Note: the PDK is modified. The flow below ran on ASAP7 with modified .lib files, in which the cells' delays, pin capacitances and power were randomly rescaled. The results are therefore not those of the original ASAP7. The other PDK files (.lef, .gds, wire RC) are unchanged.

$ cat src/rtl/swm_cfg_loader_if.sv
// -----------------------------------------------------------------------------
// swm_cfg_loader_if
// Bundles the configuration port handshake and the live route-select bus of
// one switch-matrix tile loader.
//   start      : pulse, begin loading a new frame
//   cfg_in     : serial frame data, MSB first
//   cfg_valid  : cfg_in qualifier
//   busy       : loader is not idle
//   done       : one-cycle pulse, frame committed
//   err        : one-cycle pulse, frame rejected
//   err_code   : 0 none, 1 illegal side, 2 index out of range, 3 parity
//   err_entry  : number of the first failing entry
//   cfg_bus    : live routing configuration, entry k at [6k+5:6k]
// Modports: master = configuration port controller, slave = loader.
// -----------------------------------------------------------------------------
interface swm_cfg_loader_if #(
    parameter int N_TB    = 5,
    parameter int N_LR    = 4,
    parameter int ENTRY_W = 6
);
    localparam int CFG_W = (2 * N_TB + 2 * N_LR) * ENTRY_W;

    logic             start;
    logic             cfg_in;
    logic             cfg_valid;
    logic             busy;
    logic             done;
    logic             err;
    logic [1:0]       err_code;
    logic [4:0]       err_entry;
    logic [CFG_W-1:0] cfg_bus;

    modport master (
        output start, cfg_in, cfg_valid,
        input  busy, done, err, err_code, err_entry, cfg_bus
    );

    modport slave (
        input  start, cfg_in, cfg_valid,
        output busy, done, err, err_code, err_entry, cfg_bus
    );
endinterface

$ cat src/rtl/swm_cfg_loader.sv
// -----------------------------------------------------------------------------
// swm_cfg_loader
// Serial configuration loader for one switch-matrix tile. A frame is shifted
// MSB-first into a shadow register, every route entry is range-checked one per
// cycle, and only a clean frame is copied in one step onto the live cfg_bus.
// A rejected frame leaves cfg_bus untouched.
// Ports:
//   clk   : rising-edge clock
//   rst_n : asynchronous active-low reset (clears cfg_bus too)
//   bus   : swm_cfg_loader_if.slave (start/cfg_in/cfg_valid in,
//           busy/done/err/err_code/err_entry/cfg_bus out)
// Optional feature: define SWM_CFG_PARITY_EN to append one even-parity bit to
// each frame; it is checked in a PAR state before the entry scan.
// -----------------------------------------------------------------------------
module swm_cfg_loader #(
    parameter int N_TB    = 5,
    parameter int N_LR    = 4,
    parameter int ENTRY_W = 6
) (
    input  logic                 clk,
    input  logic                 rst_n,
    swm_cfg_loader_if.slave      bus
);
    localparam int NUM_ENT = 2 * N_TB + 2 * N_LR;
    localparam int CFG_W   = NUM_ENT * ENTRY_W;
    localparam int CNT_W   = $clog2(CFG_W + 1);
    localparam int PTR_W   = $clog2(NUM_ENT);
    localparam int IDX_W   = ENTRY_W - 3;

    // One extra bit so the limit itself is representable for any N_TB/N_LR.
    localparam logic [IDX_W:0] TB_LIM = (IDX_W + 1)'(N_TB);
    localparam logic [IDX_W:0] LR_LIM = (IDX_W + 1)'(N_LR);

    typedef enum logic [2:0] {
        IDLE,
        LOAD,
`ifdef SWM_CFG_PARITY_EN
        PAR,
`endif
        CHECK,
        COMMIT,
        FAIL
    } state_t;

    state_t           state_reg;
    logic [CFG_W-1:0] shadow_reg;
    logic [CFG_W-1:0] cfg_bus_reg;
    logic [CNT_W-1:0] bit_cnt_reg;
    logic [PTR_W-1:0] ptr_reg;
    logic             busy_reg;
    logic             done_reg;
    logic             err_reg;
    logic [1:0]       err_code_reg;
    logic [4:0]       err_entry_reg;
`ifdef SWM_CFG_PARITY_EN
    logic             parity_reg;
`endif

    // Slice the shadow register into route entries for the scan mux.
    logic [ENTRY_W-1:0] entry_arr [NUM_ENT];
    generate
        for (genvar gi = 0; gi < NUM_ENT; gi++) begin : g_entry
            assign entry_arr[gi] = shadow_reg[gi*ENTRY_W +: ENTRY_W];
        end
    endgenerate

    logic [ENTRY_W-1:0] cur_entry;
    logic [2:0]         cur_side;
    logic [IDX_W:0]     cur_idx;
    logic               side_bad;
    logic               idx_bad;

    always_comb begin
        cur_entry = entry_arr[ptr_reg];
        cur_side  = cur_entry[2:0];
        cur_idx   = {1'b0, cur_entry[ENTRY_W-1:3]};
        side_bad  = (cur_side > 3'd4);
        idx_bad   = 1'b0;
        case (cur_side)
            3'd1, 3'd3: idx_bad = (cur_idx >= TB_LIM);
            3'd2, 3'd4: idx_bad = (cur_idx >= LR_LIM);
            default:    idx_bad = 1'b0;  // float ignores the index; 5..7 caught by side_bad
        endcase
    end

    always_ff @(posedge clk or negedge rst_n) begin
        if (!rst_n) begin
            state_reg     <= IDLE;
            shadow_reg    <= '0;
            cfg_bus_reg   <= '0;
            bit_cnt_reg   <= '0;
            ptr_reg       <= '0;
            busy_reg      <= 1'b0;
            done_reg      <= 1'b0;
            err_reg       <= 1'b0;
            err_code_reg  <= 2'd0;
            err_entry_reg <= 5'd0;
`ifdef SWM_CFG_PARITY_EN
            parity_reg    <= 1'b0;
`endif
        end else begin
            done_reg <= 1'b0;
            err_reg  <= 1'b0;
            case (state_reg)
                IDLE: begin
                    if (bus.start) begin
                        state_reg     <= LOAD;
                        busy_reg      <= 1'b1;
                        bit_cnt_reg   <= '0;
                        err_code_reg  <= 2'd0;
                        err_entry_reg <= 5'd0;
`ifdef SWM_CFG_PARITY_EN
                        parity_reg    <= 1'b0;
`endif
                    end
                end
                LOAD: begin
                    if (bus.cfg_valid) begin
                        shadow_reg  <= {shadow_reg[CFG_W-2:0], bus.cfg_in};
                        bit_cnt_reg <= bit_cnt_reg + 1'b1;
`ifdef SWM_CFG_PARITY_EN
                        parity_reg  <= parity_reg ^ bus.cfg_in;
`endif
                        if (bit_cnt_reg == CNT_W'(CFG_W - 1)) begin
`ifdef SWM_CFG_PARITY_EN
                            state_reg <= PAR;
`else
                            state_reg <= CHECK;
                            ptr_reg   <= '0;
`endif
                        end
                    end
                end
`ifdef SWM_CFG_PARITY_EN
                PAR: begin
                    if (bus.cfg_valid) begin
                        if (bus.cfg_in != parity_reg) begin
                            state_reg     <= FAIL;
                            err_reg       <= 1'b1;
                            err_code_reg  <= 2'd3;
                            err_entry_reg <= 5'd0;
                        end else begin
                            state_reg <= CHECK;
                            ptr_reg   <= '0;
                        end
                    end
                end
`endif
                CHECK: begin
                    // Outputs are registered, so done/err and the commit are
                    // launched on the transition into COMMIT/FAIL.
                    if (side_bad || idx_bad) begin
                        state_reg     <= FAIL;
                        err_reg       <= 1'b1;
                        err_code_reg  <= side_bad ? 2'd1 : 2'd2;
                        err_entry_reg <= 5'(ptr_reg);
                    end else if (ptr_reg == PTR_W'(NUM_ENT - 1)) begin
                        state_reg   <= COMMIT;
                        cfg_bus_reg <= shadow_reg;
                        done_reg    <= 1'b1;
                    end else begin
                        ptr_reg <= ptr_reg + 1'b1;
                    end
                end
                COMMIT: begin
                    state_reg <= IDLE;
                    busy_reg  <= 1'b0;
                end
                FAIL: begin
                    state_reg <= IDLE;
                    busy_reg  <= 1'b0;
                end
                default: begin
                    state_reg <= IDLE;
                    busy_reg  <= 1'b0;
                end
            endcase
        end
    end

    assign bus.busy      = busy_reg;
    assign bus.done      = done_reg;
    assign bus.err       = err_reg;
    assign bus.err_code  = err_code_reg;
    assign bus.err_entry = err_entry_reg;
    assign bus.cfg_bus   = cfg_bus_reg;

endmodule

$ cat src/flat_wrapper.sv
// flat-port wrapper written by rule: the top's interface ports become plain ports
module swm_cfg_loader_flat 
#(
    parameter int N_TB    = 5,
    parameter int N_LR    = 4,
    parameter int ENTRY_W = 6
)
  (clk, rst_n, bus_start, bus_cfg_in, bus_cfg_valid, bus_busy, bus_done, bus_err, bus_err_code, bus_err_entry, bus_cfg_bus);
  swm_cfg_loader_if #(.N_TB(N_TB), .N_LR(N_LR), .ENTRY_W(ENTRY_W)) bus_i ();
  input  logic clk;
  input  logic rst_n;
  input wire logic [$bits(bus_i.start)-1:0] bus_start;
  input wire logic [$bits(bus_i.cfg_in)-1:0] bus_cfg_in;
  input wire logic [$bits(bus_i.cfg_valid)-1:0] bus_cfg_valid;
  output wire logic [$bits(bus_i.busy)-1:0] bus_busy;
  output wire logic [$bits(bus_i.done)-1:0] bus_done;
  output wire logic [$bits(bus_i.err)-1:0] bus_err;
  output wire logic [$bits(bus_i.err_code)-1:0] bus_err_code;
  output wire logic [$bits(bus_i.err_entry)-1:0] bus_err_entry;
  output wire logic [$bits(bus_i.cfg_bus)-1:0] bus_cfg_bus;
  assign bus_i.start = bus_start;
  assign bus_i.cfg_in = bus_cfg_in;
  assign bus_i.cfg_valid = bus_cfg_valid;
  assign bus_busy = bus_i.busy;
  assign bus_done = bus_i.done;
  assign bus_err = bus_i.err;
  assign bus_err_code = bus_i.err_code;
  assign bus_err_entry = bus_i.err_entry;
  assign bus_cfg_bus = bus_i.cfg_bus;
  swm_cfg_loader #(.N_TB(N_TB), .N_LR(N_LR), .ENTRY_W(ENTRY_W)) u_core (.clk(clk), .rst_n(rst_n), .bus(bus_i));
endmodule
$ cat config.mk
export PLATFORM = asap7
export DESIGN_NAME = swm_cfg_loader_flat
export DESIGN_NICKNAME = d
export VERILOG_FILES = /design/src/rtl/swm_cfg_loader_if.sv /design/src/rtl/swm_cfg_loader.sv /design/src/flat_wrapper.sv
export SDC_FILE = /design/constraint.sdc
export NUM_CORES = 1
export LEC_CHECK = 0
export BC_NLDM_LIB_FILES = /design/modified/asap7sc7p5t_AO_RVT_FF_nldm_211120.lib /design/modified/asap7sc7p5t_INVBUF_RVT_FF_nldm_220122.lib /design/modified/asap7sc7p5t_OA_RVT_FF_nldm_211120.lib /design/modified/asap7sc7p5t_SIMPLE_RVT_FF_nldm_211120.lib /design/modified/asap7sc7p5t_SEQ_RVT_FF_nldm_220123.lib
export BUFFER_PORTS_ARGS = -buffer_cell BUFx2_ASAP7_75t_R
export CORE_MARGIN = 0.75
export CORE_UTILIZATION = 55
export CORNER = BC
export DETAILED_ROUTE_END_ITERATION = 6
export GPL_ROUTABILITY_DRIVEN = 1
export PLACE_DENSITY = 0.77
export SLEW_MARGIN = 20
export SYNTH_ARGS = -nofsm -noshare
export SYNTH_HDL_FRONTEND = slang
export SYNTH_SLANG_ARGS = --single-unit
$ cat constraint.sdc
# times in ps, capacitances in fF
create_clock -name clk -period 652 [get_ports clk]
set_input_delay 97.8 -clock clk [delete_from_list [all_inputs] [get_ports clk]]
set_output_delay 97.8 -clock clk [all_outputs]
set_load 5 [all_outputs]
$ cat asap7_excerpts/config.mk
# From asap7/config.mk (excerpt)
# A value set with ?= is a default, which the design's own settings replace.
export DONT_USE_CELLS          = *x1p*_ASAP7* *xp*_ASAP7*
export DONT_USE_CELLS          += SDF* ICG*
export PLACE_DENSITY ?= 0.60
export MIN_ROUTING_LAYER       ?= M2
export MIN_CLK_ROUTING_LAYER   ?= M4
export MAX_ROUTING_LAYER       ?= M7
$ cat asap7_excerpts/tech.lef
# From asap7/lef/asap7_tech_1x_201209.lef (excerpt)
LAYER M1
  TYPE ROUTING ;
  DIRECTION VERTICAL ;
  PITCH 0.036 ;
  WIDTH 0.018 ;
END M1
LAYER M2
  TYPE ROUTING ;
  DIRECTION HORIZONTAL ;
  WIDTH 0.018 ;
  PITCH 0.045 0.036 ;
END M2
LAYER M3
  TYPE ROUTING ;
  DIRECTION VERTICAL ;
  PITCH 0.036 ;
  WIDTH 0.018 ;
END M3
LAYER M4
  TYPE ROUTING ;
  DIRECTION HORIZONTAL ;
  PITCH 0.048 ;
  WIDTH 0.024 ;
END M4
LAYER M5
  TYPE ROUTING ;
  DIRECTION VERTICAL ;
  PITCH 0.048 ;
  WIDTH 0.024 ;
END M5
LAYER M6
  TYPE ROUTING ;
  DIRECTION HORIZONTAL ;
  PITCH 0.064 ;
  WIDTH 0.032 ;
END M6
LAYER M7
  TYPE ROUTING ;
  DIRECTION VERTICAL ;
  PITCH 0.064 ;
  WIDTH 0.032 ;
  TYPE ROUTING ;
  DIRECTION VERTICAL ;
END M7
# From asap7/lef/asap7sc7p5t_28_R_1x_220121a.lef (excerpt)
SITE asap7sc7p5t
  CLASS CORE ;
  SIZE 0.054 BY 0.270 ;
END asap7sc7p5t
$ cat asap7_excerpts/setRC.tcl
# From asap7/setRC.tcl (excerpt)
# Resistance in kohm and capacitance in fF, per um of wire. Final timing uses extracted values instead.
set_layer_rc -layer M2 -resistance 4.62311E-02 -capacitance 1.84542E-01
set_layer_rc -layer M3 -resistance 3.63251E-02 -capacitance 1.53955E-01
set_layer_rc -layer M4 -resistance 2.03083E-02 -capacitance 1.89434E-01
set_layer_rc -layer M5 -resistance 1.93005E-02 -capacitance 1.71593E-01
set_layer_rc -layer M6 -resistance 1.18619E-02 -capacitance 1.76146E-01
set_layer_rc -layer M7 -resistance 1.25311E-02 -capacitance 1.47030E-01
set_wire_rc -signal -resistance 3.23151E-02 -capacitance 1.73323E-01
set_wire_rc -clock -resistance 5.13971E-02 -capacitance 1.44549E-01
$ cat asap7_excerpts/modified/cells.lib
/* modified .lib (not the original values) */
/* An excerpt, not the whole library; the values are the modified ones that the flow read. Cells:
   for some kinds of gate, the type with the most total area after synthesis of the first run. Some
   cells of the worst setup path after synthesis of the first run are included. Delay tables are
   given for some arcs of that path, cut to the rows and columns near its slews and loads. Of an
   arc's conditions, only those that set its delay on the path are kept. The other tables are
   samples, cut to their first index points. All files have the units and conditions of the first.
   Other cells, attributes and tables are omitted. */
/* /design/modified/asap7sc7p5t_AO_RVT_FF_nldm_211120.lib (modified) */
library (asap7sc7p5t_AO_RVT_FF_nldm_211120) {
  delay_model : table_lookup;
  capacitive_load_unit (1,ff);
  leakage_power_unit : "1pW";
  time_unit : "1ps";
  voltage_unit : "1V";
  nom_voltage : 0.77;
  lu_table_template (delay_template_7x7_x1) {
    variable_1 : input_net_transition;
    variable_2 : total_output_net_capacitance;
  }
  power_lut_template (power_template_7x7_x1) {
    variable_1 : input_transition_time;
    variable_2 : total_output_net_capacitance;
  }
  cell (AOI21x1_ASAP7_75t_R) {
    area : 0.11664;
    leakage_power () {
      value : 58.1707;
    }
    pin (Y) {
      direction : output;
      function : "(!A1 * !B) + (!A2 * !B)";
      max_capacitance : 23.04;
      internal_power () {
        related_pin : "B";
        when : "(!A1 * !A2)";
        rise_power (power_template_7x7_x1) {
          index_1 ("5, 10, 20");
          index_2 ("0.36, 0.72");
          values ( \
            "0.418992, 0.425161", \
            "0.411941, 0.415363", \
            "0.417417, 0.418641" \
          );
        }
      }
    }
    pin (A1) {
      direction : input;
      capacitance : 1.153;
      rise_capacitance : 1.13765;
      fall_capacitance : 1.153;
    }
    pin (A2) {
      direction : input;
      capacitance : 1.01349;
      rise_capacitance : 1.01262;
      fall_capacitance : 1.01349;
    }
    pin (B) {
      direction : input;
      capacitance : 1.15471;
      rise_capacitance : 1.15471;
      fall_capacitance : 1.15239;
    }
  }
  cell (AOI221x1_ASAP7_75t_R) {
    area : 0.20412;
    pin (Y) {
      direction : output;
      function : "(!A1 * !B1 * !C) + (!A1 * !B2 * !C) + (!A2 * !B1 * !C) + (!A2 * !B2 * !C)";
      max_capacitance : 46.08;
      timing () {
        related_pin : "B1";
        timing_sense : negative_unate;
        timing_type : combinational;
        when : "(A1 * !A2 * B2 * !C)";
        cell_rise (delay_template_7x7_x1) {
          index_1 ("10, 20");
          index_2 ("1.44, 2.88, 5.76");
          values ( \
            "12.1689, 17.1338, 26.9609", \
            "14.161, 19.2443, 29.1104" \
          );
        }
      }
    }
    pin (A1) {
      direction : input;
      capacitance : 0.907367;
      rise_capacitance : 0.8915;
      fall_capacitance : 0.907367;
    }
    pin (A2) {
      direction : input;
      capacitance : 0.864629;
      rise_capacitance : 0.855348;
      fall_capacitance : 0.864629;
    }
    pin (B1) {
      direction : input;
      capacitance : 0.909594;
      rise_capacitance : 0.895096;
      fall_capacitance : 0.909594;
    }
    pin (B2) {
      direction : input;
      capacitance : 0.871594;
      rise_capacitance : 0.862992;
      fall_capacitance : 0.871594;
    }
    pin (C) {
      direction : input;
      capacitance : 0.886607;
      rise_capacitance : 0.886607;
      fall_capacitance : 0.885514;
    }
  }
}
/* /design/modified/asap7sc7p5t_INVBUF_RVT_FF_nldm_220122.lib (modified) */
library (asap7sc7p5t_INVBUF_RVT_FF_nldm_211120) {
  lu_table_template (delay_template_7x7_x1) {
    variable_1 : input_net_transition;
    variable_2 : total_output_net_capacitance;
  }
  cell (BUFx2_ASAP7_75t_R) {
    area : 0.0729;
    leakage_power () {
      value : 51.3174;
    }
    pin (Y) {
      direction : output;
      function : "A";
      max_capacitance : 92.16;
      timing () {
        related_pin : "A";
        timing_sense : positive_unate;
        timing_type : combinational;
        cell_fall (delay_template_7x7_x1) {
          index_1 ("5, 10, 20, 40");
          index_2 ("2.88, 5.76, 11.52");
          values ( \
            "10.6117, 13.2063, 17.9268", \
            "11.7267, 14.3013, 19.0204", \
            "13.858, 16.4344, 21.1249", \
            "17.179, 19.8434, 24.5954" \
          );
        }
      }
    }
    pin (A) {
      direction : input;
      capacitance : 0.467404;
      rise_capacitance : 0.467404;
      fall_capacitance : 0.467132;
    }
  }
  cell (INVx1_ASAP7_75t_R) {
    area : 0.04374;
    leakage_power () {
      value : 19.2436;
    }
    pin (Y) {
      direction : output;
      function : "!A";
      max_capacitance : 46.08;
      timing () {
        related_pin : "A";
        timing_sense : negative_unate;
        timing_type : combinational;
        cell_rise (delay_template_7x7_x1) {
          index_1 ("5, 10, 20");
          index_2 ("0.72, 1.44, 2.88");
          values ( \
            "4.06697, 5.61338, 8.64149", \
            "5.22433, 6.9302, 9.94468", \
            "6.86221, 9.12813, 12.6987" \
          );
        }
      }
    }
    pin (A) {
      direction : input;
      capacitance : 0.615344;
      rise_capacitance : 0.61531;
      fall_capacitance : 0.615344;
    }
  }
}
/* /design/modified/asap7sc7p5t_OA_RVT_FF_nldm_211120.lib (modified) */
library (asap7sc7p5t_OA_RVT_FF_nldm_211120) {
  lu_table_template (delay_template_7x7_x1) {
    variable_1 : input_net_transition;
    variable_2 : total_output_net_capacitance;
  }
  cell (OA21x2_ASAP7_75t_R) {
    area : 0.10206;
    leakage_power () {
      value : 69.8519;
    }
    pin (Y) {
      direction : output;
      function : "(A1 * B) + (A2 * B)";
      max_capacitance : 92.16;
      timing () {
        related_pin : "B";
        timing_sense : positive_unate;
        timing_type : combinational;
        when : "(A1 * !A2)";
        cell_rise (delay_template_7x7_x1) {
          index_1 ("5, 10, 20");
          index_2 ("1.44, 2.88");
          values ( \
            "15.0852, 17.4575", \
            "15.939, 18.3098", \
            "17.6064, 19.9739" \
          );
        }
      }
    }
    pin (A1) {
      direction : input;
      capacitance : 0.630724;
      rise_capacitance : 0.622322;
      fall_capacitance : 0.630724;
    }
    pin (A2) {
      direction : input;
      capacitance : 0.66146;
      rise_capacitance : 0.66146;
      fall_capacitance : 0.661389;
    }
    pin (B) {
      direction : input;
      capacitance : 0.649047;
      rise_capacitance : 0.649047;
      fall_capacitance : 0.641837;
    }
  }
}
/* /design/modified/asap7sc7p5t_SIMPLE_RVT_FF_nldm_211120.lib (modified) */
library (asap7sc7p5t_SIMPLE_RVT_FF_nldm_250407) {
  lu_table_template (delay_template_7x7) {
    variable_1 : input_net_transition;
    variable_2 : total_output_net_capacitance;
  }
  power_lut_template (power_template_7x7) {
    variable_1 : input_transition_time;
    variable_2 : total_output_net_capacitance;
  }
  cell (AND2x2_ASAP7_75t_R) {
    area : 0.08748;
    cell_leakage_power : 63.9726;
    leakage_power () {
      value : 63.9726;
    }
    pin (Y) {
      direction : output;
      function : "(A * B)";
      max_capacitance : 92.16;
      timing () {
        related_pin : "A";
        timing_sense : positive_unate;
        timing_type : combinational;
        cell_rise (delay_template_7x7) {
          index_1 ("5, 10, 20");
          index_2 ("1.44, 2.88");
          values ( \
            "15.0996, 17.6851", \
            "16.1074, 18.6905", \
            "17.9061, 20.5029" \
          );
        }
      }
      internal_power () {
        related_pin : "B";
        rise_power (power_template_7x7) {
          index_1 ("5, 10");
          index_2 ("1.44, 2.88");
          values ( \
            "0.537051, 0.554985", \
            "0.52893, 0.544606" \
          );
        }
      }
    }
    pin (A) {
      direction : input;
      capacitance : 0.429801;
      rise_capacitance : 0.429801;
      fall_capacitance : 0.421219;
    }
    pin (B) {
      direction : input;
      capacitance : 0.438528;
      rise_capacitance : 0.437866;
      fall_capacitance : 0.438528;
    }
  }
  cell (NAND2x1_ASAP7_75t_R) {
    area : 0.08748;
    cell_leakage_power : 28.4789;
    leakage_power () {
      value : 28.4789;
    }
    pin (Y) {
      direction : output;
      function : "(!A) + (!B)";
      max_capacitance : 46.08;
      timing () {
        related_pin : "B";
        timing_sense : negative_unate;
        timing_type : combinational;
        cell_rise (delay_template_7x7) {
          index_1 ("5, 10, 20, 40");
          index_2 ("0.72, 1.44");
          values ( \
            "5.23287, 6.98216", \
            "6.55525, 8.32977", \
            "8.43881, 10.7856", \
            "11.1969, 14.2716" \
          );
        }
      }
    }
    pin (A) {
      direction : input;
      capacitance : 0.712127;
      rise_capacitance : 0.712127;
      fall_capacitance : 0.689905;
    }
    pin (B) {
      direction : input;
      capacitance : 0.713163;
      rise_capacitance : 0.7121;
      fall_capacitance : 0.713163;
    }
  }
  cell (NOR2x1_ASAP7_75t_R) {
    area : 0.08748;
    cell_leakage_power : 34.4047;
    leakage_power () {
      value : 34.4047;
    }
    pin (Y) {
      direction : output;
      function : "(!A * !B)";
      max_capacitance : 46.08;
      timing () {
        related_pin : "A";
        timing_sense : negative_unate;
        timing_type : combinational;
        cell_rise (delay_template_7x7) {
          index_1 ("5, 10, 20");
          index_2 ("0.72, 1.44, 2.88");
          values ( \
            "5.07968, 6.49394, 9.26006", \
            "5.9921, 7.4515, 10.2315", \
            "7.16759, 8.9076, 11.9966" \
          );
        }
      }
    }
    pin (A) {
      direction : input;
      capacitance : 1.00228;
      rise_capacitance : 0.96853;
      fall_capacitance : 1.00228;
    }
    pin (B) {
      direction : input;
      capacitance : 1.01585;
      rise_capacitance : 1.01585;
      fall_capacitance : 1.01405;
    }
  }
  cell (OR3x1_ASAP7_75t_R) {
    area : 0.08748;
    cell_leakage_power : 42.2279;
    leakage_power () {
      value : 42.2279;
    }
    pin (Y) {
      direction : output;
      function : "(A) + (B) + (C)";
      max_capacitance : 46.08;
    }
    pin (A) {
      direction : input;
      capacitance : 0.647158;
      rise_capacitance : 0.647158;
      fall_capacitance : 0.645942;
    }
    pin (B) {
      direction : input;
      capacitance : 0.607055;
      rise_capacitance : 0.595445;
      fall_capacitance : 0.607055;
    }
    pin (C) {
      direction : input;
      capacitance : 0.639805;
      rise_capacitance : 0.626831;
      fall_capacitance : 0.639805;
    }
  }
  cell (OR4x1_ASAP7_75t_R) {
    area : 0.10206;
    pin (Y) {
      direction : output;
      function : "(A) + (B) + (C) + (D)";
      max_capacitance : 46.08;
      timing () {
        related_pin : "C";
        timing_sense : positive_unate;
        timing_type : combinational;
        cell_fall (delay_template_7x7) {
          index_1 ("5, 10");
          index_2 ("0.72, 1.44");
          values ( \
            "19.5086, 21.7569", \
            "20.2054, 22.4433" \
          );
        }
      }
    }
    pin (A) {
      direction : input;
      capacitance : 0.650361;
      rise_capacitance : 0.650361;
      fall_capacitance : 0.648826;
    }
    pin (B) {
      direction : input;
      capacitance : 0.607509;
      rise_capacitance : 0.596123;
      fall_capacitance : 0.607509;
    }
    pin (C) {
      direction : input;
      capacitance : 0.606211;
      rise_capacitance : 0.593669;
      fall_capacitance : 0.606211;
    }
    pin (D) {
      direction : input;
      capacitance : 0.624139;
      rise_capacitance : 0.610503;
      fall_capacitance : 0.624139;
    }
  }
  cell (TIEHIx1_ASAP7_75t_R) {
    area : 0.04374;
    cell_leakage_power : 0.380532;
    leakage_power () {
      value : 0.380532;
    }
    pin (H) {
      direction : output;
      function : "1";
    }
  }
}
/* /design/modified/asap7sc7p5t_SEQ_RVT_FF_nldm_220123.lib (modified) */
library (asap7sc7p5t_SEQ_RVT_FF_nldm_220123) {
  lu_table_template (delay_template_7x7) {
    variable_1 : input_net_transition;
    variable_2 : total_output_net_capacitance;
  }
  power_lut_template (passive_power_template_7x1) {
    variable_1 : input_transition_time;
  }
  cell (DFFASRHQNx1_ASAP7_75t_R) {
    area : 0.37908;
    leakage_power () {
      value : 93.4288;
    }
    pin (QN) {
      direction : output;
      function : "IQN";
      max_capacitance : 46.08;
      timing () {
        related_pin : "CLK";
        timing_sense : non_unate;
        timing_type : rising_edge;
        cell_rise (delay_template_7x7) {
          index_1 ("5, 10");
          index_2 ("0.72, 1.44");
          values ( \
            "36.205, 39.6663", \
            "37.6898, 41.161" \
          );
        }
      }
    }
    pin (CLK) {
      direction : input;
      capacitance : 0.477994;
      rise_capacitance : 0.477994;
      fall_capacitance : 0.47781;
      internal_power () {
        when : "(!D * !RESETN * !SETN * !QN)";
        rise_power (passive_power_template_7x1) {
          index_1 ("5, 10");
          values ( \
            "0.297705, 0.293397" \
          );
        }
      }
    }
    pin (D) {
      direction : input;
      capacitance : 0.592258;
      rise_capacitance : 0.592258;
      fall_capacitance : 0.589485;
    }
    pin (RESETN) {
      direction : input;
      capacitance : 0.762764;
      rise_capacitance : 0.762764;
      fall_capacitance : 0.760288;
    }
    pin (SETN) {
      direction : input;
      capacitance : 1.10624;
      rise_capacitance : 1.104;
      fall_capacitance : 1.10624;
    }
    ff (IQN,IQNN) {
      clear : "!SETN";
      clocked_on : "CLK";
      next_state : "!D";
      preset : "!RESETN";
    }
  }
}
# results with the modified .lib
Cells and area after synthesis of the first run, for the excerpt's cell types
- instances and area (cell ; number ; area (um2)):
    DFFASRHQNx1 ; 241 ; 91.358
    AOI21x1 ; 127 ; 14.813
    AND2x2 ; 142 ; 12.422
    OA21x2 ; 105 ; 10.716
    NAND2x1 ; 117 ; 10.235
    INVx1 ; 168 ; 7.348
    BUFx2 ; 61 ; 4.447
    NOR2x1 ; 24 ; 2.100
    OR3x1 ; 15 ; 1.312
    OR4x1 ; 10 ; 1.021
    AOI221x1 ; 3 ; 0.612
    TIEHIx1 ; 1 ; 0.044
    other types (18) ; 127 ; 13.676
    all cells ; 1141 ; 170.105

Worst setup path after synthesis of the first run, arc by arc
No wires, ideal clock.
- path kind: flip-flop to flip-flop
- clock arrival at the launching flip-flop: 0.0 ps
- arcs (cell ; timing arc ; edges ; input transition (ps) ; load capacitance (fF) ; arc delay (ps) ; arrival at the output (ps)):
    DFFASRHQNx1 ; CLK to QN ; rise to rise ; 0.0 ; 0.56 ; 34.0 ; 34.0
    BUFx3 ; A to Y ; rise to rise ; 12.1 ; 5.20 ; 12.0 ; 46.0
    BUFx6f ; A to Y ; rise to rise ; 9.3 ; 6.77 ; 10.0 ; 56.0
    NAND2x1 ; A to Y ; rise to fall ; 6.9 ; 0.44 ; 4.5 ; 60.5
    OA211x2 ; B to Y ; fall to fall ; 8.0 ; 0.61 ; 23.1 ; 83.6
    OR4x1 ; C to Y ; fall to fall ; 8.5 ; 0.45 ; 19.2 ; 102.8
    OA211x2 ; C to Y ; fall to fall ; 6.6 ; 1.44 ; 25.7 ; 128.5
    AOI221x1 ; B1 to Y ; fall to rise ; 10.5 ; 1.61 ; 12.8 ; 141.3
    AOI221x1 ; B1 to Y ; rise to fall ; 19.9 ; 3.83 ; 24.6 ; 165.9
    OR3x1 ; A to Y ; fall to fall ; 40.9 ; 0.93 ; 21.4 ; 187.3
    BUFx2 ; A to Y ; fall to fall ; 8.1 ; 4.77 ; 13.0 ; 200.3
    BUFx2 ; A to Y ; fall to fall ; 10.1 ; 7.13 ; 15.5 ; 215.8
    NAND2x1 ; B to Y ; fall to rise ; 14.0 ; 0.65 ; 7.1 ; 222.9
    OA21x2 ; B to Y ; rise to rise ; 10.0 ; 0.59 ; 14.5 ; 237.4
- arrival: 237.4 ps
- data required time: 637.7 ps
- setup slack: 400.3 ps

# results with the modified .lib
==> qor.yml, run 1 <==
detailed_routing:
  drt_iter0_markers: 380
  detail_route.first_pass.iterations: 4
  viasPerCell: 6.98
  detailroute.via_count: 11400
  wire_per_inst_um: 2.00
  drtAntennaViolNets: 0
  drc: 0
  drt-total-wl_mm: 3.26
synth:
  synthCells: 1141
  yosys_warnings: 1
  postSynth.asyncResetShare: 1.00
  synth_area_um2: 170
  synthDominantCellAreaShare: 0.537
  synth_top_cell_by_area: "DFFASRHQNx1_ASAP7_75t_R"
  synth.top_cells.by_count: "DFFASRHQNx1_ASAP7_75t_R (241), INVx1_ASAP7_75t_R (168), AND2x2_ASAP7_75t_R (142)"
  ys.flop_type: "DFFASRHQNx1_ASAP7_75t_R"
  post_synthesis_area_per_instance_um2: 0.149
  postSynthRegisterBits: 241
  post_synth_main_area_contributors: "DFFASRHQNx1_ASAP7_75t_R (54%), AOI21x1_ASAP7_75t_R (8.7%), AND2x2_ASAP7_75t_R (7.3%), OA21x2_ASAP7_75t_R (6.3%), NAND2x1_ASAP7_75t_R (6.0%)"
  synth_cell_types: 30
  synth_sequential_area_ratio: 0.537
  most_numerous_cell_in_the_yosys_netlist: "DFFASRHQNx1_ASAP7_75t_R"
pwr:
  switchingPower_mw: 0.598
  internal_power_mw: 1.10
  power_frac_seq: 0.387
  clock_power_share: 0.278
  irDropWorstVdd_v: 0.00246
  power_switching_share: 0.352
  combPwrFrac: 0.336
  power-per-cell-area_mw_per_mm2: 8620
  static_leakage_nw: 58.8
setup_path:
  critPathCaptureType: "flip-flop"
  critPathLaunchType: "flip-flop"
  critPathKind: "reg -> reg"
  worst-path-max-fanout: 114
  worst-endpoint-arrival_ps: 469
  required_ps: 684
grt:
  globalRoute.totalOverflow: 0
  grt.total_usage: 0.109
  grt_start_max_net_pins: 139
  grt_first_pass_wirelength_mm: 5.24
  first_global_vias: 10200
floorplan:
  floorplan.rows: 64
  floorplan.initialDensity: 0.561
  die-width_um: 19.1
  pin_count: 123
  core-area_um2: 303
  fp.dieH_um: 19.1
  die-area_um2: 364
clocking:
  post_cts_setup_repair_bufs: 0
  cts_tree: "done"
  htree_levels: 1
  cts.clk_slew.worst_paths_ps: 8
  postCtsResizedCells: 0
  cts_made_buffers: 31
  clk_root_buffer_cell: "BUFx4_ASAP7_75t_R"
  cts_buffer_depth: 3
  cts_sinks: 241
  worst_skew_pair.late_latency_ps: 49
  hold_buffers: 0
outcome:
  run_status: "finished clean"
timing:
  final-hold-violation-count: 0
  timing.setup.tns_ps: 0
  final.period_utilization: 0.670
  finalSetupViolations: 0
  finalWorstPathRequiredPeriod_ps: 437
  slew_headroom: 0.148
  final.setup_skew_ps: 5.03
  tightest_slew_ps: 273
  number_of_pins_with_negative_max_slew_slack_in_the_final_report: 0
  fmax_ghz: 2.29
  rsz0062_at_grt: "no"
run:
  maxCapViolCount: 0
place:
  placed_area_um2: 189
  hpwl_mm: 2.23
  numPortBuffers: 122
  gp_routability_congestion: 0.562
cells_and_area:
  diodes: 0
  fillCellCount: 1579
  final_nets: 1482
  syn_to_final_growth_pct: 15.9
  design_area_um2: 197
  drive_gt1_frac: 0.316
hold_path:
  holdCritPathClass: "reg -> reg"
==> area by class of cell <==
class                           count  area, µm²  share of cell area
Clock inverter                      5      0.306             0.00155
Multi-Input combinational cell    663       66.4               0.337
Sequential cell                   241       91.4               0.463
Clock buffer                       52       7.44              0.0377
Tie cell                          241       10.5              0.0535
Timing Repair Buffer              130       9.90              0.0502
Tap cell                          128       3.73              0.0189
Inverter                          169       7.41              0.0376
==> power groups by stage <==
stage | registers (mW) | logic, mW | clock network, mW
3_3_place_gp | 0.660 | 0.556 | 0
5_1_grt | 0.663 | 0.593 | 0.493
4_1_cts | 0.655 | 0.566 | 0.474
2_1_floorplan | 0.634 | 0.520 | 0
6_report | 0.656 | 0.570 | 0.472
3_5_place_dp | 0.660 | 0.565 | 0
==> layout by cell type, fill, tap and decap left out, drive strengths merged, types with 5 or more instances in the layout <==
master / count
AND2: 142
AND3: 17
AO21: 37
AO221: 7
AO32: 6
AOI21: 127
BUF: 182
DFFASRHQN: 241
INV: 174
NAND2: 117
NOR2: 24
OA21: 105
OA211: 26
OAI21: 9
OR2: 5
OR3: 15
OR4: 10
TIEHI: 241
==> per-stage QoR <==
step                      cells  setup WS (ps)  utilization  hold slack [ps]  total power [mW]
final                      1629            215        0.650             41.0              1.70
after global routing       1629            202        0.650             41.7              1.75
after CTS                  1629            246        0.650             40.9              1.69
after detailed placement   1572            249        0.624             40.9              1.23
after global placement     1571            256        0.623             40.3              1.22
after floorplan            1381            400            -             38.4              1.15
==> worst max-delay path, stage by stage, from the launching register on <==
cell                     delay (ps)
DFFASRHQNx1_ASAP7_75t_R          53
BUFx3_ASAP7_75t_R                24
NAND2x1_ASAP7_75t_R              20
OA211x2_ASAP7_75t_R              19
AO21x1_ASAP7_75t_R               11
OA21x2_ASAP7_75t_R               19
OA31x2_ASAP7_75t_R               22
AOI221x1_ASAP7_75t_R             30
OR3x2_ASAP7_75t_R                66
BUFx3_ASAP7_75t_R                42
AND2x2_ASAP7_75t_R               23
AOI21x1_ASAP7_75t_R               8
==> cell families after synthesis <==
group,count (synthesis),share of synthesized area
buffers and inverters,236,0.0735
AND/OR/NAND/NOR,336,0.175
other,1,0.000257
flip-flops,241,0.537
AO/OA/AOI/OAI,327,0.214
==> layer usage <==
| metal | routed length [µm] | track usage | part of all wire | vias to the layer above |
|---|---|---|---|---|
| M4 | 374 | 0.0241 | 0.11 | 98 |
| M2 | 1260 | 0.289 | 0.39 | 6370 |
| M7 | 0 | 0 | 0 | - |
| M6 | 0 | 0 | 0 | 0 |
| M5 | 71 | 0.0179 | 0.022 | 0 |
| M3 | 1550 | 0.206 | 0.48 | 808 |
| M1 | - | - | - | 4091 |
==> worst paths after layout <==
path	startpoint	end	slack (ps)	depth (start not counted)
setup / recovery	u_core.ptr_reg[1]$_DFFE_PN0P_	u_core.bus.cfg_bus[73]$_DFFE_PN0P_	215	11
hold / removal	u_core.bit_cnt_reg[2]$_DFFE_PN0P_	u_core.bit_cnt_reg[2]$_DFFE_PN0P_	41	1
setup reg to reg	u_core.ptr_reg[1]$_DFFE_PN0P_	u_core.bus.cfg_bus[73]$_DFFE_PN0P_	215	11
hold reg to reg	u_core.bit_cnt_reg[2]$_DFFE_PN0P_	u_core.bit_cnt_reg[2]$_DFFE_PN0P_	41	1
max in group asynchronous	rst_n	u_core.shadow_reg[31]$_DFFE_PN0P_	517	2
min in group asynchronous	rst_n	u_core.bus.cfg_bus[71]$_DFFE_PN0P_	47	1
Power figures use the tool's default switching activity.
==> run 2, diff against run 1 <==
==> constraint.sdc (replaced) <==
# times in ps, capacitances in fF
create_clock -name clk -period 440 [get_ports clk]
set_input_delay 66 -clock clk [delete_from_list [all_inputs] [get_ports clk]]
set_output_delay 66 -clock clk [all_outputs]
set_load 5 [all_outputs]
# results with the modified .lib
==> qor.yml, run 2 (synthesis results as in run 1) <==
floorplan:
  fp.dieH_um: 19.1
  floorplan.initialDensity: 0.561
  die-area_um2: 364
  die-width_um: 19.1
  pin_count: 123
  floorplan.rows: 64
  core-area_um2: 303
cells_and_area:
  final_cell_mix: "DFFASRHQNx1_ASAP7_75t_R (241), TIEHIx1_ASAP7_75t_R (241), INVx1_ASAP7_75t_R (168)"
  drive_gt1_frac: 0.315
  layout.area.seq_um2: 91.4
  multi_input_comb_area_um2: 66.4
  syn_to_final_growth_pct: 16.0
  stdcell_count: 1628
  fillCellCount: 1664
  diodes: 0
  final_nets: 1487
timing:
  slew_headroom: 0.290
  final-hold-violation-count: 0
  final.period_utilization: 0.881
  number_of_pins_with_negative_max_slew_slack_in_the_final_report: 0
  final.setup_skew_ps: 3.70
  timing.setup.tns_ps: 0
  finalWorstPathRequiredPeriod_ps: 388
  finalSetupViolations: 0
  post-route-worst-setup-slack_ps: 52.4
  fmax_ghz: 2.58
  tightest_slew_ps: 227
  rsz0062_at_grt: "no"
clocking:
  worst_skew_pair.late_latency_ps: 47
  cts_sinks: 241
  post_cts_setup_repair_bufs: 0
  htree_levels: 1
  cts_tree: "done"
  cts_buffer_depth: 3
  cts_made_buffers: 30
  postCtsResizedCells: 0
  cts.clk_slew.worst_paths_ps: 8
  clk_root_buffer_cell: "BUFx4_ASAP7_75t_R"
  hold_buffers: 0
pwr:
  static_leakage_nw: 59.3
  irDropWorstVdd_v: 0.00403
  power-per-cell-area_mw_per_mm2: 12600
place:
  numPortBuffers: 122
  cells_after_dpl: 1577
  gp_routability_congestion: 0.557
  hpwl_mm: 2.22
  dp_worst_setup_slack_ps: 88.6
hold_path:
  holdCritPathClass: "in -> async"
setup_path:
  r2r_slack_ps: 52
  worst-endpoint-arrival_ps: 417
  critical_path.endpoint: "u_core.bus.cfg_bus[17]$_DFFE_PN0P_"
  path_cells: "BUFx3 -> NAND2x1 -> OA211x2 -> OR4x1 -> AND4x1 -> OA31x2 -> AOI221x1 -> OR3x2 -> BUFx6f -> AND2x2 -> AOI21x1"
  crit_start: "u_core.ptr_reg[1]$_DFFE_PN0P_"
  worst-r2r-cell-count: 11
  critPathLaunchType: "flip-flop"
  crit_path_largest_cell_delay_ps: 69
  worst-path-max-fanout: 54
  critPathKind: "reg -> reg"
  critical_path.reg2reg.startpoint: "u_core.ptr_reg[1]$_DFFE_PN0P_"
  critPathSlowestCell: "DFFASRHQNx1_ASAP7_75t_R"
  required_ps: 470
  critPathCaptureType: "flip-flop"
  worstReg2RegEnd: "u_core.bus.cfg_bus[17]$_DFFE_PN0P_"
outcome:
  run_status: "finished clean"
grt:
  globalRoute.totalOverflow: 0
  grt_start_max_net_pins: 93
  grt.total_usage: 0.107
  first_global_vias: 10000
  grt_first_pass_wirelength_mm: 5.16
detailed_routing:
  wire_per_inst_um: 1.98
  dr_wl_m3_mm: 1.53
  drt-total-wl_mm: 3.22
  drtAntennaViolNets: 0
  m4WireLength_um: 368
  route.layer.m2.wl_mm: 1.24
  drt_iter0_markers: 279
  detail_route.first_pass.iterations: 4
  drc: 0
  viasPerCell: 6.96
  detailroute.via_count: 11300
run:
  maxCapViolCount: 0
[run 2: cell types whose count changed in the layout (fill, tap and decap cells not counted)]
cell                delta
INVx2_ASAP7_75t_R      -2
BUFx6f_ASAP7_75t_R     +5
INVx3_ASAP7_75t_R      -1
BUFx3_ASAP7_75t_R      +1
BUFx4_ASAP7_75t_R      -4
[run 2: where the power goes]
part           switching (mW)  internal, mW
clock network           0.270         0.398
registers               0.192         0.787
logic                   0.417         0.427
[run 2: through the flow]
step	hold slack (ps)	instance area, µm²	total power, mW	utilization
after floorplan	38.4	181	1.71	-
after global placement	39.9	190	1.81	0.626
after detailed placement	40.5	190	1.82	0.626
after CTS	25.8	197	2.49	0.650
after global routing	13.6	197	2.57	0.651
final	16.4	197	2.49	0.651
[run 2: worst min path at each step]
stage | endpoint | from | slack (ps)
3_5_place_dp | u_core.bit_cnt_reg[2]$_DFFE_PN0P_ | u_core.bit_cnt_reg[2]$_DFFE_PN0P_ | 40
6_report | u_core.bus.cfg_bus[70]$_DFFE_PN0P_ | rst_n | 16
3_3_place_gp | u_core.bit_cnt_reg[2]$_DFFE_PN0P_ | u_core.bit_cnt_reg[2]$_DFFE_PN0P_ | 40
4_1_cts | u_core.shadow_reg[0]$_DFFE_PN0P_ | bus_cfg_in | 26
5_1_grt | u_core.bus.cfg_bus[70]$_DFFE_PN0P_ | rst_n | 14
2_1_floorplan | u_core.bit_cnt_reg[2]$_DFFE_PN0P_ | u_core.bit_cnt_reg[2]$_DFFE_PN0P_ | 38
[run 2: cell type report]
| class | count | area share |
|---|---|---|
| sequential | 241 | 0.463 |
| multi-input combinational | 663 | 0.337 |
| timing repair buffer | 136 | 0.0543 |
| tie | 241 | 0.0534 |
| inverter | 169 | 0.0375 |
| clock buffer | 48 | 0.0356 |
| tap | 128 | 0.0189 |
| clock inverter | 2 | 0.000591 |
[run 2: critical path, delay by kind of cell (launching register included)]
family | cells | cell delay (ps)
simple gates | 5 | 130
compound gates | 4 | 79
flops | 1 | 69
buf+inv | 2 | 44
[run 2: metal layers]
metal	GRT usage	vias to the layer above	part of all wire
M1	-	4096	-
M2	0.282	6327	0.39
M3	0.204	787	0.47
M4	0.0225	113	0.11
M5	0.0197	0	0.025
M6	0	0	0
M7	0	-	0
==> run 3, diff against run 2 <==
==> constraint.sdc (replaced) <==
# times in ps, capacitances in fF
create_clock -name clk -period 440 [get_ports clk]
set_input_delay 44 -clock clk [delete_from_list [all_inputs] [get_ports clk]]
set_output_delay 44 -clock clk [all_outputs]
set_load 5 [all_outputs]
# results with the modified .lib
==> qor.yml, run 3 (synthesis results as in run 1) <==
cells_and_area:
  final_cell_mix: "DFFASRHQNx1_ASAP7_75t_R (241), TIEHIx1_ASAP7_75t_R (241), INVx1_ASAP7_75t_R (168)"
  multi_input_comb_area_um2: 66.4
  post-route-util: 0.652
  fillCellCount: 1646
  drive_gt1_frac: 0.318
  layout.area.seq_um2: 91.4
  syn_to_final_growth_pct: 16.2
  final_nets: 1489
  diodes: 0
setup_path:
  worst-path-max-fanout: 39
  crit_start: "u_core.ptr_reg[2]$_DFFE_PN0P_"
  critical_path.reg2reg.startpoint: "u_core.ptr_reg[2]$_DFFE_PN0P_"
  worst-r2r-cell-count: 9
  critPathCaptureType: "flip-flop"
  worst-endpoint-arrival_ps: 400
  r2r_slack_ps: 69
  required_ps: 469
  worstReg2RegEnd: "u_core.bus.cfg_bus[73]$_DFFE_PN0P_"
  critPathLaunchType: "flip-flop"
  critPathKind: "reg -> reg"
hold_path:
  holdCritPathClass: "in -> async"
grt:
  grt.total_usage: 0.108
  grt_start_max_net_pins: 123
  globalRoute.totalOverflow: 0
  first_global_vias: 10200
  grt_first_pass_wirelength_mm: 5.18
clocking:
  cts_tree: "done"
  cts_sinks: 241
  cts_buffer_depth: 3
  post_cts_setup_repair_bufs: 0
  clk_root_buffer_cell: "BUFx4_ASAP7_75t_R"
  cts.clk_slew.worst_paths_ps: 8
  cts_made_buffers: 34
  hold_buffers: 0
  postCtsResizedCells: 0
  htree_levels: 2
  worst_skew_pair.late_latency_ps: 44
run:
  maxCapViolCount: 0
detailed_routing:
  drt_iter0_markers: 366
  m4WireLength_um: 381
  drtAntennaViolNets: 0
  dr_wl_m3_mm: 1.52
  drt-total-wl_mm: 3.22
  drc: 0
  route.layer.m2.wl_mm: 1.24
  detailroute.via_count: 11400
  maxUsedRoutingLayer: "M5"
  wire_per_inst_um: 1.97
  viasPerCell: 6.98
  detail_route.first_pass.iterations: 5
pwr:
  irDropWorstVdd_v: 0.00347
  power-per-cell-area_mw_per_mm2: 12900
  static_leakage_nw: 59.4
place:
  hpwl_mm: 2.21
  numPortBuffers: 122
  gp_routability_congestion: 0.569
floorplan:
  die-width_um: 19.1
  pin_count: 123
  fp.dieH_um: 19.1
  core-area_um2: 303
  floorplan.rows: 64
  die-area_um2: 364
  floorplan.initialDensity: 0.561
timing:
  finalWorstPathRequiredPeriod_ps: 371
  final-hold-violation-count: 0
  slew_headroom: 0.0688
  hold-worst-slack_ps: 1.08
  final.period_utilization: 0.843
  timing.setup.tns_ps: 0
  number_of_pins_with_negative_max_slew_slack_in_the_final_report: 0
  fmax_ghz: 2.70
  final.setup_skew_ps: 3.35
  rsz0062_at_grt: "no"
  tightest_slew_ps: 298
  finalSetupViolations: 0
outcome:
  run_status: "finished clean"
## run 3: cell count changes in the layout (fill, tap and decap cells not counted)
| cell | previous run | this run |
|---|---|---|
| INVx4_ASAP7_75t_R | 0 | 2 |
| BUFx4f_ASAP7_75t_R | 6 | 8 |
| INVx5_ASAP7_75t_R | 0 | 1 |
| BUFx16f_ASAP7_75t_R | 1 | 0 |
| BUFx3_ASAP7_75t_R | 8 | 9 |
| BUFx6f_ASAP7_75t_R | 6 | 4 |
| INVx2_ASAP7_75t_R | 3 | 2 |
| BUFx4_ASAP7_75t_R | 14 | 15 |
| BUFx8_ASAP7_75t_R | 28 | 30 |
## run 3: where the power goes
| group | leakage (nW) | internal, mW | switching [mW] |
|---|---|---|---|
| Combinational | 42.1 | 0.424 | 0.421 |
| Clock | 3.92 | 0.440 | 0.286 |
| Sequential | 13.3 | 0.788 | 0.188 |
| Total | 59.4 | 1.65 | 0.895 |
## run 3: worst max-delay path, cell delays in order, from the launching register on
cell and delay [ps]:
DFFASRHQNx1_ASAP7_75t_R 73, AND2x2_ASAP7_75t_R 32, OA211x2_ASAP7_75t_R 24, AO21x1_ASAP7_75t_R 15, OA21x2_ASAP7_75t_R 20, OA31x2_ASAP7_75t_R 17
AOI221x1_ASAP7_75t_R 27, NOR3x2_ASAP7_75t_R 32, BUFx6f_ASAP7_75t_R 33, AOI21x1_ASAP7_75t_R 13
## run 3: final cells by class
cell class                      instances  area share
Multi-Input combinational cell        663       0.336
Tap cell                              128      0.0189
Inverter                              169      0.0375
Clock inverter                          4     0.00170
Clock buffer                           53      0.0390
Timing Repair Buffer                  134      0.0515
Sequential cell                       241       0.462
Tie cell                              241      0.0533
## run 3: how the worst max path moves through the flow
stage                                                    end  slack, ps  depth (start not counted)
final                     u_core.bus.cfg_bus[73]$_DFFE_PN0P_         69                          9
after global routing      u_core.bus.cfg_bus[73]$_DFFE_PN0P_         68                          9
after CTS                 u_core.bus.cfg_bus[10]$_DFFE_PN0P_         98                         10
after detailed placement   u_core.bus.cfg_bus[3]$_DFFE_PN0P_        101                         10
after global placement    u_core.bus.cfg_bus[31]$_DFFE_PN0P_        103                         10
after floorplan           u_core.bus.cfg_bus[14]$_DFFE_PN0P_        188                         13
## run 3: layer usage
layer  vias up  GRT usage
M6           0          0
M5           0     0.0209
M1        4102          -
M2        6365      0.287
M7           -          0
M3         824      0.202
M4         105     0.0242
## run 3: per-stage QoR
stage / total power, mW / instance area (µm²) / setup WS (ps) / cells
2_1_floorplan: 1.71 / 181 / 188 / 1381
3_3_place_gp: 1.81 / 190 / 103 / 1576
3_5_place_dp: 1.82 / 190 / 101 / 1576
4_1_cts: 2.54 / 198 / 98.5 / 1633
5_1_grt: 2.63 / 198 / 68.4 / 1633
6_report: 2.55 / 198 / 69.3 / 1633
